$ cat src/rtl/settle_timer.sv
// Down-counter that times the settle interval between stimulus and sample.
// Ports: clk, rst (sync, active-high), load (restart interval), expire (pulse).
module settle_timer #(
    parameter int CYCLES = 2
) (
    input  logic clk,
    input  logic rst,
    input  logic load,
    output logic expire
);

    logic [3:0] count;

    always_ff @(posedge clk) begin
        if (rst) begin
            count <= 4'd0;
        end else if (load) begin
            count <= 4'(CYCLES);
        end else if (count != 4'd0) begin
            count <= count - 4'd1;
        end
    end

    // Loading at edge E makes expire visible for the edge E+CYCLES.
    assign expire = (count == 4'd1);

endmodule

$ cat config.mk
export PLATFORM = ihp-sg13g2
export DESIGN_NAME = settle_timer
export DESIGN_NICKNAME = d
export VERILOG_FILES = /design/src/rtl/settle_timer.sv
export SDC_FILE = /design/constraint.sdc
export NUM_CORES = 1
export LEC_CHECK = 0
export BUFFER_PORTS_ARGS = -buffer_cell sg13g2_buf_2
export CAP_MARGIN = 5
export CORE_AREA = 20 20 83 86
export DETAILED_ROUTE_END_ITERATION = 10
export DIE_AREA = 0 0 103 106
export PLACE_DENSITY = 0.3
export SETUP_SLACK_MARGIN = 0.05
export SYNTH_ARGS = -nofsm -noshare
export SYNTH_HDL_FRONTEND = slang
export SYNTH_SLANG_ARGS = --single-unit
$ cat constraint.sdc
create_clock -name clk -period 0.85 [get_ports clk]
set_clock_uncertainty 0.15 [all_clocks]
set_input_delay 0.17 -clock clk [delete_from_list [all_inputs] [get_ports clk]]
set_output_delay 0.17 -clock clk [all_outputs]
set_load 0.005 [all_outputs]
# --- Word level (Yosys, flattened, before mapping) ---
# Cells that the tools add are included.
totals:
  out_inout_bits: 1
  inputBits: 3
  regBits: 4
  wordCells: 9
classes:
  eq_ne: 1
  n_mux: 2
  add_sub_neg: 1
  n_reduce_logical: 3
op_table:
  columns: ["operator", "count"]
  rows:
  - ["4-bit by 1-bit equality test with 1-bit output, second input constant", 1]
  - ["2-bit 2-to-1 mux", 2]
  - ["4-bit nonzero test", 1]
  - ["4-bit by 1-bit subtractor with 4-bit output, second input constant", 1]
  - ["2-bit nonzero test", 1]
  - ["2-bit OR reduction", 1]

# --- Depth between registers and ports, before layout ---
# Gate-level depths: netlist of the first run.
depth:
  depth_word: 3
  ltp_mapped: 3
  mapped_depth_nobuf: 3

# --- Worst setup path before layout of the first run ---
# OpenSTA, ideal clock, no wires.
synth_path:
  path_type: "flip-flop to output port"
  startpoint: "register count[1]"
  endpoint: "output expire"
  slack_ns: 0.121
  path_buffers: 0
  t_required_ns: 0.530
  stages_incl_launch_ff: 3
  t_arrival_ns: 0.409
  cell_sequence: "dfrbpq_1 nor3_2 and2_1"
synth_via:
  elab_chain_cells: 1
synth_rtl:
  columns: ["item", "line", "rtl"]
  rows:
  - ["start, declared", "12", "logic [3:0] count;"]
  - ["start signal, assigned", "18", "count <= 4'(CYCLES);"]
  - ["start signal, assigned", "20", "count <= count - 4'd1;"]
  - ["4-bit by 1-bit equality test with 1-bit output", "25", "assign expire = (count == 4'd1);"]
  - ["end, declared", "9", "output logic expire"]
# No other way between the ends.

# --- Final worst setup path of the first run ---
layout_path:
  startpoint: "register count[3]"
  endpoint: "output expire"
# Same word-level chain as after synthesis.

==> results of run 1 <==
-- placed cells by master (no fill, tap or decap), drive strengths merged --
master	synthesis	routed
a21oi	3	3
buf	0	12
nor2	1	1
dfrbpq	4	4
nand3b	1	1
inv	1	1
o21ai	2	2
tiehi	1	4
dlygate4sd3	0	1
or2	1	1
nor3	4	4
and2	1	1
-- kinds of logic (layout without fill, tap and decap cells) --
group           count (synthesis)  in the layout  synth area share
simple gates                    8              8             0.251
compound gates                  5              5             0.134
flops                           4              4             0.578
other cells                     1              4            0.0214
buf+inv                         1             14            0.0160
-- area by class of cell --
type	count	area [um^2]	area share
tie	4	29.0	0.0582
inverter	1	5.44	0.0109
clock buffer	3	27.2	0.0545
multi-input combinational	13	131	0.262
sequential	4	201	0.404
timing repair buffer	10	105	0.211
-- routing by layer --
layer | track usage | vias up
Metal1 | - | 97
Metal2 | 0.0166 | 67
Metal3 | 0.0234 | 0
Metal4 | 0 | 0
Metal5 | 0 | -
-- how the worst max path moves through the flow --
| stage | startpoint | to | slack [ns] | depth (start not counted) |
|---|---|---|---|---|
| 2_1_floorplan | count[1] | expire | 0.12 | 2 |
| 3_3_place_gp | count[1] | count[2] | 0.06 | 4 |
| 3_5_place_dp | count[1] | expire | 0.06 | 3 |
| 4_1_cts | count[2] | expire | -0.09 | 3 |
| 5_1_grt | count[3] | expire | -0.14 | 3 |
| 6_report | count[3] | expire | -0.08 | 3 |
-- cell usage after synthesis --
cell type and instances:
nand3b_1 1, o21ai_1 2, nor3_2 1, nor3_1 3, tiehi 1, or2_1 1, a21oi_1 3, dfrbpq_1 4
nor2_2 1, and2_1 1, inv_1 1
-- worst reg2reg max path, stage delays in order, from the launching register on --
cell,delay (ns)
dfrbpq_2,0.19
buf_1,0.08
buf_8,0.08
nor2_2,0.06
nand3b_1,0.09
a21oi_1,0.07
-- report_power, final --
group          switching [mW]  internal, mW
combinational          0.0111        0.0165
clock                  0.0498        0.0689
sequential            0.00208         0.260
total                  0.0630         0.345
-- repair_timing --
action / in CTS / in global routing
cloned: 0 / 0
endpoints found under the setup margin: 1 / 4
pin swaps: 2 / 0
setup buffers: 5 / 2
hold endpoints to repair: 1 / 0
hold buffers: 1 / 0
resized for setup: 1 / 5
==> flow_metrics.env, run 1 <==
export IMPL_die_x_um=103
export IMPL_violations="negative setup slack"
export IMPL_dieHeight_um=106
export IMPL_critPathMaxFanout=2
export IMPL_stdcell_count=35
export IMPL_grt_max_degree=7
export IMPL_p_leak_nw=204
export IMPL_hold_path_cell_count=3
export IMPL_clock_tree_buffer_depth=2
export IMPL_path_cells="nor3_2, and2_1, buf_2"
export IMPL_n_fill_cell=294
export IMPL_tapCellCount=0
export IMPL_largest_registers="count: 4 flops"
export IMPL_grt_pass1_wl_um=1030
export IMPL_r2r_start="count[1]"
export IMPL_final_util=0.132
export IMPL_worstHoldStart="load"
export IMPL_ys_seq_elements=4
export IMPL_path_delay_family="simple AND/OR/NAND/NOR gates"
export IMPL_fin_crit_sh=1.09
export IMPL_wirelength_um=586
export IMPL_dieArea_um2=10900
export IMPL_vias=164
export IMPL_yosys_top_cells_area="dfrbpq_1 (58%), a21oi_1 (8.0%), nor3_1 (8.0%)"
export IMPL_antennaDiodeCount=0
export IMPL_yosysWarnings=1
export IMPL_r2r_end="count[2]"
export IMPL_startpoint_type="flop"
export IMPL_antenna_found_initial=0
export IMPL_max_freq_ghz=1.08
export IMPL_worst_pin_slew_ns=0.119
export IMPL_max_stage_delay_ns=0.19
export IMPL_crit_slowest_cell="dfrbpq_2"
export IMPL_holdPathEnd="count[1]"
export IMPL_hold_ws_ns=0.0739
export IMPL_synth_top_area_share=0.578
export IMPL_fp_coreArea_um2=3770
export IMPL_finalNetCount=40
export IMPL_numClockSinks=4
export IMPL_start_util=0.0899
export IMPL_clkTransAtPathRegs_ns=0.03
export IMPL_worst_path_buf_inv=1
export IMPL_yosysTopAreaCell="dfrbpq_1"
export IMPL_regMostFlops="count"
export IMPL_cp_end_kind="output pin"
export IMPL_regToRegSetupSlack_ns=0.01
export IMPL_status="finished, violations left"
export IMPL_report_final_slew_viol_count=0
export IMPL_setup_tns_ns=-0.0760
export IMPL_wirelength_metal2_um=219
export IMPL_hold_viol=0
export IMPL_wl_metal3_um=367
export IMPL_cap_violations=0
export IMPL_dpl_instance_area_um2=410
export IMPL_row_count=16
export IMPL_detail_route_wl_per_cell_um=16.7
export IMPL_gp_congestion=0.473
export IMPL_dp_cells=28
export IMPL_initialDrtViolationCount=14
export IMPL_drive_gt1_frac=0.371
export IMPL_viasPerCell=4.69
export IMPL_cts_root_buf="buf_2"
export IMPL_grtUsageTotal=0.0103
export IMPL_slew_limit_headroom=0.953
export IMPL_ff2ff_path_depth=5
export IMPL_insertion_delay_ns=0.14
export IMPL_worst_slack_ns=-0.0760
export IMPL_ioPinCount=4
export IMPL_hold_class="input port to flop"
export IMPL_first_global_vias=199
export IMPL_cts_buffers=3
export IMPL_largest_reg_flops=4
export IMPL_drc=0
export IMPL_fanout_violations=0
export IMPL_required_ns=0.53
export IMPL_grt_setup_unrepaired="true"
export IMPL_syn_area_per_cell_um2=17.9
export IMPL_dr_pass1_iters=2
export IMPL_route_metal4_wl_um=0
export IMPL_synth_distinct_cells=11
export IMPL_design_area_um2=499
export IMPL_power_density_nw_per_um2=819
export IMPL_setup_viol=1
export IMPL_finalCriticalPeriod_ns=0.926
export IMPL_place_ws_ns=0.0648
export IMPL_htree_levels=1
export IMPL_place_hpwl_um=428
export IMPL_area_growth_pct=47.1
export IMPL_path_class="flop to output pin"
export IMPL_io_buffers=3
export IMPL_syn_inst=19
export IMPL_synth_area_um2=339
export IMPL_cts_tree="done"
export IMPL_ant_nets=0
export IMPL_p_total_mw=0.409
export IMPL_overflow=0
export IMPL_top_layer="Metal3"
export IMPL_yosysSeqAreaShare=0.578
export IMPL_ir_drop_v=0.00228
export IMPL_crit_arrival_ns=0.61
(Power assumes the default switching activity.)
==> inputs of run 2 (changes only) <==
--- a/config.mk
+++ b/config.mk
@@ -5,11 +5,12 @@
 export SDC_FILE = /design/constraint.sdc
 export NUM_CORES = 1
 export LEC_CHECK = 0
-export BUFFER_PORTS_ARGS = -buffer_cell sg13g2_buf_2
 export CAP_MARGIN = 5
 export CORE_AREA = 20 20 83 86
 export DETAILED_ROUTE_END_ITERATION = 10
 export DIE_AREA = 0 0 103 106
+export DONT_BUFFER_PORTS = 1
+export MAX_ROUTING_LAYER = Metal4
 export PLACE_DENSITY = 0.3
 export SETUP_SLACK_MARGIN = 0.05
 export SYNTH_ARGS = -nofsm -noshare
==> constraint.sdc (replaced) <==
create_clock -name clk -period 1.1 [get_ports clk]
set_clock_uncertainty 0.15 [all_clocks]
set_input_delay 0.22 -clock clk [delete_from_list [all_inputs] [get_ports clk]]
set_output_delay 0.22 -clock clk [all_outputs]
set_load 0.005 [all_outputs]
==> run 2 against run 1 <==
Net effect:
- highest routed layer unchanged
- combinational power down 61%
- cell count down 26%
- the run now ends clean
- clock power decreased by 28%
- sequential share of layout area up 8.1 points
- largest cell class unchanged
- wire length decreased by 6.1%
- first-iteration DRC count decreased by 64%
==> flow_metrics.env, run 2 (synthesized netlist as in run 1, its figures left out) <==
export IMPL_ff2ff_path_depth=3
export IMPL_row_count=16
export IMPL_critPathMaxFanout=5
export IMPL_htree_levels=1
export IMPL_detail_route_wl_per_cell_um=21.2
export IMPL_antenna_found_initial=0
export IMPL_power_density_nw_per_um2=741
export IMPL_fp_coreArea_um2=3770
export IMPL_initialDrtViolationCount=5
export IMPL_largest_registers="count: 4 flops"
export IMPL_worstHoldStart="load"
export IMPL_regToRegSetupSlack_ns=0.35
export IMPL_crit_arrival_ns=0.61
export IMPL_die_x_um=103
export IMPL_start_util=0.0899
export IMPL_regArea_um2=196
export IMPL_viasPerCell=5.58
export IMPL_cap_violations=0
export IMPL_dieHeight_um=106
export IMPL_grt_max_degree=7
export IMPL_dr_pass1_iters=2
export IMPL_gp_congestion=0.576
export IMPL_setup_tns_ns=0
export IMPL_grtUsageTotal=0.0131
export IMPL_slew_limit_headroom=0.951
export IMPL_multi_input_area_um2=131
export IMPL_pwr_share_clk=0.287
export IMPL_cp_end_kind="output pin"
export IMPL_finalNetCount=31
export IMPL_swShare=0.137
export IMPL_drive_gt1_frac=0.192
export IMPL_power_internal_mw=0.259
export IMPL_clkTransAtPathRegs_ns=0.03
export IMPL_worst_pin_slew_ns=0.123
export IMPL_insertion_delay_ns=0.13
export IMPL_dieArea_um2=10900
export IMPL_r2r_start="count[1]"
export IMPL_holdPathEnd="count[1]"
export IMPL_clock_tree_buffer_depth=2
export IMPL_report_final_slew_viol_count=0
export IMPL_fin_crit_sh=0.887
export IMPL_hold_class="input port to flop"
export IMPL_finalCriticalPeriod_ns=0.976
export IMPL_overflow=0
export IMPL_grt_pass1_wl_um=964
export IMPL_numClockSinks=4
export IMPL_regMostFlops="count"
export IMPL_place_hpwl_um=444
export IMPL_pwr_share_comb=0.036
export IMPL_ioPinCount=4
export IMPL_area_growth_pct=19.3
export IMPL_path_class="flop to output pin"
export IMPL_status="finished clean"
export IMPL_max_freq_ghz=1.03
export IMPL_ant_nets=0
export IMPL_startpoint_type="flop"
export IMPL_io_buffers=0
export IMPL_setup_viol=0
export IMPL_cts_resized=0
export IMPL_cts_tree="done"
export IMPL_n_fill_cell=295
export IMPL_required_ns=0.73
export IMPL_wirelength_um=550
export IMPL_cts_buffers=3
export IMPL_tapCellCount=0
export IMPL_r2r_end="count[2]"
export IMPL_mostFrequentLayoutCells="dfrbpq_1 (4), tiehi (4), nor3_1 (3), a21oi_1 (3), buf_2 (3)"
export IMPL_first_global_vias=179
export IMPL_hold_viol=0
export IMPL_cts_root_buf="buf_2"
export IMPL_antennaDiodeCount=0
export IMPL_p_leak_nw=209
export IMPL_cts_setup_buffers=0
export IMPL_power_frac_seq=0.676
export IMPL_postCtsHoldBufs=1
export IMPL_grt_setup_unrepaired="false"
export IMPL_final_util=0.107
export IMPL_vias=145
export IMPL_fanout_violations=0
export IMPL_drc=0
export IMPL_p_sw_mw=0.0411
export IMPL_ir_drop_v=0.00231
export IMPL_largest_reg_flops=4
export IMPL_hold_path_cell_count=2
## run 2: cell types whose count changed in the layout (fill, tap and decap cells not counted)
cell      delta
buf_1        -4
dfrbpq_2     -3
buf_2        -4
buf_8        -1
dfrbpq_1     +3
## run 2: how the worst max path moves through the flow
stage,startpoint,end,cells past startpoint
finish,count[1],expire,2
global route,count[1],expire,2
CTS,count[1],expire,2
detailed placement,count[1],expire,2
global placement,count[1],expire,2
floorplan,count[1],expire,2
## run 2: per-layer routing
layer | wire [um] | global-route usage | up-vias
Metal4 | 0 | 0 | 0
Metal1 | - | - | 79
Metal2 | 176 | 0.0138 | 66
Metal5 | 0 | - | -
Metal3 | 374 | 0.0221 | 0
## run 2: cell type report
class | instances | share of cell area
inverter | 1 | 0.0135
clock buffer | 3 | 0.0673
timing repair buffer | 1 | 0.0404
tie | 4 | 0.0717
sequential | 4 | 0.484
multi-input combinational | 13 | 0.323
## run 2: stage by stage
| step | hold WS, ns | total power [mW] | cell area [um^2] | instances | setup slack, ns |
|---|---|---|---|---|---|
| detailed placement | 0.127 | 0.213 | 361 | 22 | 0.269 |
| floorplan | 0.123 | 0.211 | 361 | 22 | 0.321 |
| global placement | 0.126 | 0.212 | 361 | 22 | 0.281 |
| finish | 0.0607 | 0.300 | 405 | 26 | 0.124 |
| global route | 0.0715 | 0.316 | 405 | 26 | 0.0705 |
| CTS | 0.0545 | 0.303 | 405 | 26 | 0.118 |
## run 2: power groups by stage
| stage | combinational (mW) | clock (mW) | sequential (mW) |
|---|---|---|---|
| global route | 0.0125 | 0.101 | 0.203 |
| CTS | 0.0107 | 0.0893 | 0.203 |
| global placement | 0.00820 | 0 | 0.204 |
| detailed placement | 0.00839 | 0 | 0.204 |
| floorplan | 0.00727 | 0 | 0.204 |
| finish | 0.0109 | 0.0862 | 0.203 |
## run 2: critical path, cell delays in order, from the launching register on
cell and delay (ns):
dfrbpq_1 0.22, nor3_2 0.13, and2_1 0.12
==> inputs of run 3 (changes only) <==
--- a/config.mk
+++ b/config.mk
@@ -5,6 +5,7 @@
 export SDC_FILE = /design/constraint.sdc
 export NUM_CORES = 1
 export LEC_CHECK = 0
+export ABC_AREA = 1
 export CAP_MARGIN = 5
 export CORE_AREA = 20 20 83 86
 export DETAILED_ROUTE_END_ITERATION = 10
==> run 3 against run 2 <==
Net effect:
- count of clock-buffer cells in the layout unchanged
- clock power grew 7.0%
- largest power group unchanged
- fmax up 3.6%
- critical endpoint unchanged
- die area did not move
- wire length up 3.5%
- non-clock buffer count is the same
- flip-flop and latch count unchanged
- via count is 5.5% higher
- global-route usage about the same
- setup slack improved by 0.034 ns
- hold slack worse by 0.011 ns
==> flow_metrics.env, run 3 <==
export IMPL_status="finished clean"
export IMPL_wirelength_um=569
export IMPL_synthFlopType="dfrbpq_1"
export IMPL_cts_setup_buffers=0
export IMPL_cp_end_kind="output pin"
export IMPL_regArea_um2=196
export IMPL_power_internal_mw=0.264
export IMPL_clkTransAtPathRegs_ns=0.03
export IMPL_place_hpwl_um=453
export IMPL_hold_viol=0
export IMPL_syn_inst=23
export IMPL_worstHoldStart="rst"
export IMPL_initialDrtViolationCount=9
export IMPL_yosysWarnings=1
export IMPL_ys_top_cells_by_count="dfrbpq_1 (4), nand2_1 (4), a21oi_1 (3), inv_1 (3), nor2_1 (3)"
export IMPL_regToRegSetupSlack_ns=0.38
export IMPL_cts_tree="done"
export IMPL_worst_slack_ns=0.159
export IMPL_clock_tree_buffer_depth=2
export IMPL_grt_pass1_wl_um=936
export IMPL_n_fill_cell=297
export IMPL_detail_route_wl_per_cell_um=19.0
export IMPL_startpoint_type="flop"
export IMPL_path_cells="inv_1, nand2_1, nor3_1"
export IMPL_overflow=0
export IMPL_r2r_start="count[1]"
export IMPL_report_final_slew_viol_count=0
export IMPL_hold_class="input port to flop"
export IMPL_synth_top_area_share=0.554
export IMPL_pwr_share_comb=0.054
export IMPL_stdcell_count=30
export IMPL_holdPathEnd="count[3]"
export IMPL_ir_drop_v=0.00206
export IMPL_worst_pin_slew_ns=0.133
export IMPL_grtUsageTotal=0.0133
export IMPL_regMostFlops="count"
export IMPL_synth_area_um2=354
export IMPL_ioPinCount=4
export IMPL_pwr_share_clk=0.292
export IMPL_yosys_top_cells_area="dfrbpq_1 (55%), nand2_1 (8.2%), a21oi_1 (7.7%)"
export IMPL_crit_slowest_cell="dfrbpq_1"
export IMPL_fp_coreArea_um2=3770
export IMPL_row_count=16
export IMPL_insertion_delay_ns=0.14
export IMPL_cts_buffers=3
export IMPL_swShare=0.163
export IMPL_slew_limit_headroom=0.947
export IMPL_cap_violations=0
export IMPL_yosysSeqAreaShare=0.554
export IMPL_required_ns=0.73
export IMPL_htree_levels=1
export IMPL_dieArea_um2=10900
export IMPL_dr_pass1_iters=3
export IMPL_critPathMaxFanout=3
export IMPL_tapCellCount=0
export IMPL_antennaDiodeCount=0
export IMPL_p_sw_mw=0.0515
export IMPL_fanout_violations=0
export IMPL_r2r_end="count[2]"
export IMPL_final_util=0.111
export IMPL_first_global_vias=163
export IMPL_dieHeight_um=106
export IMPL_path_class="flop to output pin"
export IMPL_worst_path_buf_inv=1
export IMPL_synth_distinct_cells=10
export IMPL_grt_setup_unrepaired="false"
export IMPL_finalNetCount=35
export IMPL_dp_cells=26
export IMPL_ys_seq_elements=4
export IMPL_fin_crit_sh=0.856
export IMPL_crit_arrival_ns=0.57
export IMPL_multi_input_area_um2=134
export IMPL_grt_max_degree=5
export IMPL_die_x_um=103
export IMPL_hold_path_cell_count=3
export IMPL_viasPerCell=5.10
export IMPL_start_util=0.0937
export IMPL_ant_nets=0
export IMPL_antenna_found_initial=0
export IMPL_largest_registers="count: 4 flops"
export IMPL_mostFrequentLayoutCells="nand2_1 (4), dfrbpq_1 (4), tiehi (4)"
export IMPL_power_density_nw_per_um2=754
export IMPL_place_ws_ns=0.288
export IMPL_drive_gt1_frac=0.200
export IMPL_io_buffers=0
export IMPL_drc=0
export IMPL_syn_area_per_cell_um2=15.4
export IMPL_setup_tns_ns=0
export IMPL_finalCriticalPeriod_ns=0.941
export IMPL_max_freq_ghz=1.06
export IMPL_largest_reg_flops=4
export IMPL_gp_congestion=0.553
export IMPL_max_stage_delay_ns=0.19
export IMPL_path_delay_family="simple AND/OR/NAND/NOR gates"
export IMPL_area_growth_pct=18.5
export IMPL_yosysTopAreaCell="dfrbpq_1"
export IMPL_ff2ff_path_depth=4
export IMPL_power_frac_seq=0.654
export IMPL_numClockSinks=4
export IMPL_cts_root_buf="buf_2"
export IMPL_vias=153
export IMPL_p_leak_nw=208
export IMPL_setup_viol=0
==> run 3: per-stage QoR <==
step / area [um^2] / hold WS, ns / total power, mW
global route: 419 / 0.0469 / 0.330
detailed placement: 376 / 0.126 / 0.224
CTS: 419 / 0.0450 / 0.321
global placement: 376 / 0.125 / 0.224
floorplan: 376 / 0.113 / 0.221
finish: 419 / 0.0497 / 0.316
==> run 3: timing repair <==
| item | 4_1_cts | 5_1_grt |
|---|---|---|
| hold endpoints to repair | 1 | 0 |
| resized for setup | 0 | 0 |
| hold buffers | 1 | 0 |
==> run 3: layer usage <==
| layer | vias up | global-route usage | wire length [um] |
|---|---|---|---|
| Metal4 | 0 | 0 | 3 |
| Metal1 | 83 | - | - |
| Metal2 | 68 | 0.0253 | 309 |
| Metal3 | 2 | 0.0142 | 255 |
| Metal5 | - | - | 0 |
==> run 3: worst max path at each step <==
stage / depth (start not counted) / slack (ns) / to / startpoint
detailed placement: 3 / 0.29 / expire / count[2]
floorplan: 3 / 0.36 / expire / count[2]
global route: 3 / 0.07 / expire / count[2]
global placement: 3 / 0.29 / expire / count[2]
finish: 3 / 0.16 / expire / count[2]
CTS: 3 / 0.13 / expire / count[2]
==> run 3: power by group through the flow <==
stage          sequential, mW  combinational, mW  clock (mW)
2_1_floorplan           0.208             0.0132           0
3_3_place_gp            0.209             0.0157           0
3_5_place_dp            0.209             0.0151           0
4_1_cts                 0.207             0.0174      0.0965
5_1_grt                 0.207             0.0197       0.103
6_report                0.207             0.0171      0.0922
==> run 3: logic make-up (layout without fill, tap and decap cells) <==
kind of cell	Yosys count	after routing	share of synthesized area
AOI/OAI and AO/OA	3	3	0.0769
other	1	4	0.0205
xor gates and xnor gates	1	1	0.0410
and+or+nand+nor	11	11	0.262
buffers and inverters	3	7	0.0462
DFF	4	4	0.554
==> run 3: worst register-to-register path, stage by stage, from the launching register on <==
cell	delay, ns
dfrbpq_1	0.20
nor2_2	0.10
nand2_1	0.08
nand2_2	0.04
nor2_1	0.03
==> run 3: final cells by class <==
cell class | instances | area share
Clock buffer | 3 | 0.0649
Inverter | 3 | 0.0390
Multi-Input combinational cell | 15 | 0.320
Sequential cell | 4 | 0.468
Tie cell | 4 | 0.0693
Timing Repair Buffer | 1 | 0.0390
